===== src/rtl/matmul_pkg.sv =====
// Shared constants and state encoding for the matmul output-side result writer.
package matmul_pkg;

    localparam int WIDTH          = 16;
    localparam int BLOCK_SIZE     = 2;
    localparam int CHUNK_SIZE     = BLOCK_SIZE * BLOCK_SIZE;
    localparam int ROW_SIZE_MAT_A = 16;
    localparam int COL_SIZE_MAT_B = 10;
    localparam int ROW_SIZE_MAT_C = ROW_SIZE_MAT_A / BLOCK_SIZE;
    localparam int COL_SIZE_MAT_C = COL_SIZE_MAT_B / BLOCK_SIZE;
    localparam int MAX_FLAG       = ROW_SIZE_MAT_C * COL_SIZE_MAT_C;
    localparam int ADDR_WIDTH     = $clog2(MAX_FLAG);
    localparam int TILE_W         = WIDTH * CHUNK_SIZE;
    localparam int CNT_W          = ADDR_WIDTH + 1;

    localparam logic [ADDR_WIDTH-1:0] RAM_DEPTH_A = ADDR_WIDTH'(MAX_FLAG);
    localparam logic [CNT_W-1:0]      LAST_COUNT  = CNT_W'(MAX_FLAG - 1);
    localparam logic [15:0]           LAST_COL    = 16'(COL_SIZE_MAT_C - 1);

    typedef enum logic [1:0] {
        IDLE    = 2'd0,
        COLLECT = 2'd1,
        DONE    = 2'd2
    } state_t;

    // Row-major tile index, computed at 32 bits before narrowing to the RAM address.
    function automatic logic [ADDR_WIDTH-1:0] tile_index(input logic [15:0] row,
                                                         input logic [15:0] col);
        return ADDR_WIDTH'(32'(row) * 32'(COL_SIZE_MAT_C) + 32'(col));
    endfunction

endpackage


===== src/rtl/matmul_result_writer_result_ram.sv =====
// Result tile store: one write port, one synchronous read-first read port.
module result_ram
    import matmul_pkg::*;
(
    input  logic                  clk,
    input  logic                  rst_n,
    input  logic                  we,
    input  logic [ADDR_WIDTH-1:0] wr_addr,
    input  logic [TILE_W-1:0]     wr_data,
    input  logic                  rd_en,
    input  logic [ADDR_WIDTH-1:0] rd_addr,
    output logic [TILE_W-1:0]     rd_data
);

    logic [TILE_W-1:0] mem [MAX_FLAG];

    always_ff @(posedge clk) begin
        if (we && (wr_addr < RAM_DEPTH_A)) begin
            mem[wr_addr] <= wr_data;
        end
    end

    // Output register sees the pre-write array contents, giving read-first behaviour.
    always_ff @(posedge clk) begin
        if (!rst_n) begin
            rd_data <= '0;
        end else if (rd_en) begin
            rd_data <= (rd_addr < RAM_DEPTH_A) ? mem[rd_addr] : '0;
        end
    end

endmodule


===== src/rtl/matmul_result_writer.sv =====
// Captures finished systolic-core tiles into the result RAM at their row-major C position.
//
//  state   | meaning
//  IDLE    | waiting for en before collecting
//  COLLECT | storing one tile per accumulator_done rising edge
//  DONE    | all tiles stored; further captures flag overflow_err
module matmul_result_writer
    import matmul_pkg::*;
(
    input  logic                  clk,
    input  logic                  rst_n,
    input  logic                  en,
    input  logic                  clear,
    input  logic                  accumulator_done,
    input  logic [TILE_W-1:0]     in_tile,
    input  logic                  rd_en,
    input  logic [ADDR_WIDTH-1:0] rd_addr,
    output logic [TILE_W-1:0]     rd_data,
    output logic                  rd_valid,
    output logic [15:0]           tile_row,
    output logic [15:0]           tile_col,
    output logic [CNT_W-1:0]      tile_count,
    output logic                  all_done,
    output logic                  overflow_err
);

    state_t                state;
    logic                  done_q;
    logic                  capture;
    logic                  wr_en;
    logic [ADDR_WIDTH-1:0] wr_addr;

    assign capture = accumulator_done & ~done_q & en;
    assign wr_en   = (state == COLLECT) & capture & ~clear;
    assign wr_addr = tile_index(tile_row, tile_col);

    always_ff @(posedge clk) begin
        if (!rst_n) begin
            state        <= IDLE;
            done_q       <= 1'b0;
            rd_valid     <= 1'b0;
            tile_row     <= '0;
            tile_col     <= '0;
            tile_count   <= '0;
            all_done     <= 1'b0;
            overflow_err <= 1'b0;
        end else begin
            done_q   <= accumulator_done;
            rd_valid <= rd_en;
            if (clear) begin
                state        <= IDLE;
                tile_row     <= '0;
                tile_col     <= '0;
                tile_count   <= '0;
                all_done     <= 1'b0;
                overflow_err <= 1'b0;
            end else begin
                case (state)
                    IDLE: begin
                        if (en) state <= COLLECT;
                    end
                    COLLECT: begin
                        if (capture) begin
                            tile_count <= tile_count + 1'b1;
                            if (tile_col == LAST_COL) begin
                                tile_col <= '0;
                                tile_row <= tile_row + 16'd1;
                            end else begin
                                tile_col <= tile_col + 16'd1;
                            end
                            if (tile_count == LAST_COUNT) begin
                                state    <= DONE;
                                all_done <= 1'b1;
                            end
                        end
                    end
                    DONE: begin
                        if (capture) overflow_err <= 1'b1;
                    end
                    default: state <= IDLE;
                endcase
            end
        end
    end

    result_ram u_result_ram (
        .clk     (clk),
        .rst_n   (rst_n),
        .we      (wr_en),
        .wr_addr (wr_addr),
        .wr_data (in_tile),
        .rd_en   (rd_en),
        .rd_addr (rd_addr),
        .rd_data (rd_data)
    );

endmodule


===== config.mk =====
export PLATFORM = asap7
export DESIGN_NAME = matmul_result_writer
export DESIGN_NICKNAME = d
export VERILOG_FILES = /design/src/rtl/matmul_pkg.sv /design/src/rtl/matmul_result_writer_result_ram.sv /design/src/rtl/matmul_result_writer.sv
export SDC_FILE = /design/constraint.sdc
export NUM_CORES = 2
export LEC_CHECK = 0
export BUFFER_PORTS_ARGS = -buffer_cell BUFx4_ASAP7_75t_R
export CAP_MARGIN = 20
export CORE_ASPECT_RATIO = 0.8
export CORE_MARGIN = 0.5
export CORE_UTILIZATION = 30
export CORNER = TC
export DETAILED_ROUTE_END_ITERATION = 8
export MAX_ROUTING_LAYER = M5
export REMOVE_ABC_BUFFERS = 1
export SKIP_LAST_GASP = 1
export SYNTH_ARGS = -nofsm -noshare
export SYNTH_HDL_FRONTEND = slang
export SYNTH_SLANG_ARGS = --single-unit

===== constraint.sdc =====
# times in ps, capacitances in fF
create_clock -name clk -period 590 [get_ports clk]
set_clock_uncertainty 20 [all_clocks]
set_input_delay 118 -clock clk [delete_from_list [all_inputs] [get_ports clk]]
set_output_delay 118 -clock clk [all_outputs]
set_load 1 [all_outputs]

### After elaboration in Yosys (flattened, before gate mapping)

Memories as Yosys holds them, arrays and structs flattened.
Cells that the tools add are included.

* multipliers: 1
* mux-type cells: 8
* bitwise logic cells: 8
* add/sub/neg operators: 4
* reductions and logical operators: 8
* equal/unequal tests: 7
* order comparisons: 2

Operators by type and width (number)
* $mux W64: 1
* $add A16 B1 Y16 const B: 2
* $eq A16 B3 Y1 const B: 1
* $mul A16 B3 Y6 const B: 1
* $mux W16: 1
* $lt A6 B6 Y1 const B: 2
* $add A7 B1 Y7 const B: 1
* $eq A7 B6 Y1 const B: 1
* $add A6 B6 Y6: 1
* $mux W2: 3
* $pmux W2 S3: 1
* $reduce_and A3 Y1: 2
* $and A1 B1 Y1: 4
* $ne A2 B2 Y1 const B: 2
* $not A1 Y1: 4
* $reduce_and A2 Y1: 2
* $reduce_and A4 Y1: 1
* $eq A2 B1 Y1 const B: 1
* $eq A2 B2 Y1 const B: 1
* $logic_not A2 Y1: 1
* $mux W1: 2
* $ne A2 B1 Y1 const B: 1
* $reduce_or A2 Y1: 1
* $logic_and A1 B1 Y1: 1

* logic and storage cells: 48
* register bits: 109
* memories: 1
* RAM bits: 2560
* input port bits: 76

Memories
* u_result_ram.mem: depth 40, width 64, rd ports 1, clocked after memory_dff 0, write ports 1, RTL line matmul_result_writer_result_ram.sv:15 `logic [TILE_W-1:0] mem [MAX_FLAG];`

### Depth between registers and ports, before layout

* depth after elaboration: 8
* gate-level depth with buffers: 13
* gate-level depth less buffers: 9

### Modules after synthesis

From an unflattened synthesis, not the netlist that was laid out.

* cells, all modules: 14181
* area, all modules: 1777.856 um^2

Modules (own cells, without submodules)
* result_ram: instances 1, area an instance 1740.823 um^2, cells each 13883
* matmul_result_writer: instances 1, area an instance 37.033 um^2, cells each 298

### Worst setup path after synthesis

No wires, ideal clock.

* kind: flip-flop to flip-flop
* start point: reg tile_row[0]
* end point: mem u_result_ram.mem[31][47] in the netlist's numbering
* data arrival time: 567.2 ps
* path slack: -18.6 ps
* cell stages (with the launch flop): 13
* period minus slack after synthesis: 608.6 ps
* cells stage by stage: DFFHQNx1 -> BUFx2 -> NOR2x1 -> FAx1 -> FAx1 -> INVx1 -> OR4x1 -> OR3x1 -> BUFx2 -> BUFx3 -> BUFx2 -> AO211x2 -> OAI21x1

* word-level cells in the longest chain between the ends: 6

RTL lines
* start, declared: RTL line matmul_result_writer.sv:20 `output logic [15:0] tile_row,`
* start signal, assigned: RTL line matmul_result_writer.sv:67 `tile_row <= tile_row + 16'd1;`
* $mul A16 B3 Y6 *: RTL line matmul_pkg.sv:29 `return ADDR_WIDTH'(32'(row) * 32'(COL_SIZE_MAT_C) + 32'(col));`
* $add A6 B6 Y6 *: RTL line matmul_pkg.sv:29
* $lt A6 B6 Y1: RTL line matmul_result_writer_result_ram.sv:18 `if (we && (wr_addr < RAM_DEPTH_A)) begin`
* $logic_and A1 B1 Y1: RTL line matmul_result_writer_result_ram.sv:18
* $mux W1: RTL line matmul_result_writer_result_ram.sv:18
* $mux W1 (not written as such): RTL line matmul_result_writer_result_ram.sv:19 `mem[wr_addr] <= wr_data;`
* end, declared: RTL line matmul_result_writer_result_ram.sv:15

Mark *: on every way between the ends. The rest lies on a longest branch, timed or not.

### Final worst setup path

* start point: reg tile_row[1]
* end point: mem u_result_ram.mem[2][25] in the netlist's numbering

The elaborated chain is that of the path after synthesis.

==> out/metrics.yaml <==
drt:
  ant_nets: 0
  wl_per_cell_um: 3.903
  m3_wirelength_mm: 28.72
  remaining_drc_errors: 0
  viasPerCell: 9.368
  drtIter0Drc: 4052
  drtPass1Iterations: 6
  finalWirelength_mm: 66.23
  via_count: 158986
  wl_m4_mm: 9.686
  routed.top_layer: "M5"
  routedLengthm2_mm: 26.67
critical_path:
  end_kind: "flop"
  crit_chain: "XOR2x2 -> FAx1 -> BUFx3 -> FAx1 -> BUFx3 -> INVx3 -> BUFx3 -> AND3x4 -> BUFx6f -> BUFx12f -> BUFx24 -> AND4x1 -> AO21x1"
  r2r_start: "tile_row[1]"
  crit_family: "buffers and inverters"
  cp-startpoint: "tile_row[1]"
  cp_num_cells: 13
  cpMostUsedCell: "BUFx3"
  rr_worst_depth: 13
  worstSetupStartpointType: "flop"
  critPathSlowestCell: "FAx1"
  crit_buf_inv: 7
  critPathArrivalTime_ps: 727
  required_ps: 686
  cp_slowest_stage_delay_ps: 108
  cp_max_fo: 67
  worstSetupPathType: "reg2reg"
timing:
  fin_ws_ps: -40.37
  rsz0062_at_grt: "true"
  drv_slew: 36
  worst_pin_slew_ps: 364.5
  finalHoldViolCount: 0
  min_period_ps: 630.4
  final-setup-viol-count: 2101
  fin_setup_tns_ps: -36377
  fmax_mhz: 1586
  fin_crit_sh_pct: 106.8
  relSlewSlack_pct: -13.91
layout:
  diodes: 0
  area_growth_pct: 5.686
  drive_above_1_share_pct: 35.88
  fill_cells: 30131
  post-route-util_pct: 31.80
  instances_no_fill: 16971
  fin_nets: 15981
floorplanning:
  die_y_um: 75.94
  die_w_um: 94.67
  row_count: 277
  die_area_mm2: 0.007189
  core_mm2: 0.006999
  start_util_pct: 30.09
  ios: 182
yosys:
  yosysTopAreaCell: "DFFHQNx1"
  ys_warn_count: 1
  netlist_instances: 16463
  synthDominantCellAreaShare_pct: 36.96
  synth_cell_type_count: 40
  ys_seq_area_share_pct: 36.96
  synth_ff_type: "DFFHQNx1"
  avgSynthCellArea_um2: 0.1279
  syn-cell-area_mm2: 0.002106
  synth_area_leaders: "DFFHQNx1 (37%), AO211x2 (11%), OA21x2 (8.9%)"
  synth-seq-cells: 2669
  ys_async_sr_fraction_pct: 0
place:
  dp_slack_ps: -70.58
  place_hpwl_mm: 40.69
  dp.cells: 16620
  numPortBuffers: 181
  place.gp.congestion: 0.6448
worst_hold_path:
  min_from: "in_tile[48]"
  hold_path_depth: 3
  hold_class: "in2reg"
grt:
  grt_pass1_wl_mm: 90.44
  grt-ovfl-total: 0
  grt_max_degree: 123
  grt.total_usage_pct: 13.52
  grt_pass1_vias: 129151
power:
  switching_share_pct: 22.46
  peakVddDrop_v: 0.003275
  p_int_mw: 8.738
  pwr-share-clk_pct: 44.5
  power.switching_mw: 2.532
  power-per-cell-area_mw_per_mm2: 5064
  p_total_mw: 11.27
  p_comb_share_pct: 7.4
  seq_power_share_pct: 48.1
  leakagePower_nw: 2343
run:
  max_cap_violations: 0
status:
  violations: "slew limit, setup timing"
  outcome: "finished, violations left"
cts:
  clockBufferDepth: 4
  root_buffer: "BUFx24"
  path_clk_slew_ps: 19
  cts_tree: "done"
  cts_made_buffers: 147
  cts_num_sinks: 2669
  cts_htree_levels: 4
  clk_latency_ps: 139
## power by group through the flow
stage               sequential, mW  clock (mW)  combinational [mW]
floorplan                     5.62           0               0.475
global placement              5.62           0               0.815
detailed placement            5.62           0               0.816
CTS                           5.44        5.00               0.820
global route                  5.41        5.16               0.861
finish                        5.42        5.02               0.833
## sequential cells by signal, indices dropped and copies added (netlist names)
signal and cells:
u_result_ram.rd_data 64, tile_col 16, done_q 1, rd_valid 1, tile_row 16, u_result_ram.mem 2560
tile_count 7, overflow_err 1, all_done 1, state 2
## placed cells by master (no fill, tap or decap), drive strengths merged, types with 54 or more instances in the layout
| master | instances |
|---|---|
| INV | 2691 |
| OA211 | 1023 |
| NAND2 | 1193 |
| BUF | 1488 |
| AND3 | 85 |
| OR2 | 59 |
| AO221 | 54 |
| OR4 | 98 |
| OR3 | 351 |
| NOR2 | 130 |
| OA21 | 1835 |
| AND2 | 133 |
| OR5 | 517 |
| DFFHQN | 2669 |
| AO21 | 1394 |
| AO211 | 1024 |
| AND4 | 1053 |
## cell families (layout without fill, tap and decap cells)
logic type	Yosys count	count (layout)	synth area share, %
adders and majority gates	5	5	0.04500
DFF	2669	2669	36.96
and+or+nand+nor	3641	3641	16.80
xor gates and xnor gates	33	33	0.2555
AOI/OAI and AO/OA	5468	5468	33.00
buffers and inverters	4647	4183	12.94
## synthesized netlist by cell type, types with 23 or more instances
cell type,number
BUFx6f,99
AND4x1,1053
AO21x2,29
INVx1,2665
AND2x2,133
AO32x1,23
NOR2x1,130
OR4x1,98
OR3x1,351
OA211x2,1023
OR2x2,59
OR5x1,517
AO21x1,1365
DFFHQNx1,2669
AO211x2,1024
AO221x1,54
NAND2x1,1193
BUFx3,273
AND3x1,85
OAI21x1,29
XNOR2x2,24
AO33x2,31
BUFx2,1601
OA21x2,1835
## layer usage
| metal | up-vias | global-route usage [%] |
|---|---|---|
| M7 | - | - |
| M6 | 0 | - |
| M5 | 0 | 1.183 |
| M4 | 740 | 3.825 |
| M3 | 12422 | 18.90 |
| M2 | 89914 | 27.09 |
| M1 | 55910 | - |
## worst register-to-register path: stages, from the launching register on
cell and delay (ps):
DFFHQNx1 59, XOR2x2 43, FAx1 51, BUFx3 28
FAx1 109, BUFx3 52, INVx3 12, BUFx3 21
AND3x4 38, BUFx6f 32, BUFx12f 19, BUFx24 29
AND4x1 83, AO21x1 17
## worst paths after layout
kind	to	slack [ps]
min reg2reg	u_result_ram.mem[21][47]	31
max reg2reg	u_result_ram.mem[2][25]	-40
max	u_result_ram.mem[2][25]	-40
min	u_result_ram.mem[37][48]	24
## layout make-up
cell class	count	area [um^2]	area share, %
Inverter	2667	116.9	5.252
Tap cell	972	28.34	1.273
Multi-Input combinational cell	9147	1055	47.42
Clock buffer	219	78.32	3.519
Clock inverter	28	3.339	0.1500
Timing Repair Buffer	1269	165.1	7.418
Sequential cell	2669	778.3	34.97
## timing repair
action                                   CTS  global route
pin swaps                                  9            20
setup buffers                             20            34
endpoints found under the setup margin  2555          2240
hold buffers                              14             0
gates cloned                              16            20
gates resized for setup                  131            76
hold endpoints to repair                  57             0
## per-stage QoR
stage / area [um^2] / hold WS (ps)
after floorplan: 1950 / 29.59
after global routing: 2226 / 16.14
final: 2226 / 24.13
after detailed placement: 2121 / 31.05
after global placement: 2121 / 30.90
after CTS: 2216 / 0.5744
Note: power is estimated with default switching activity, not from simulation.
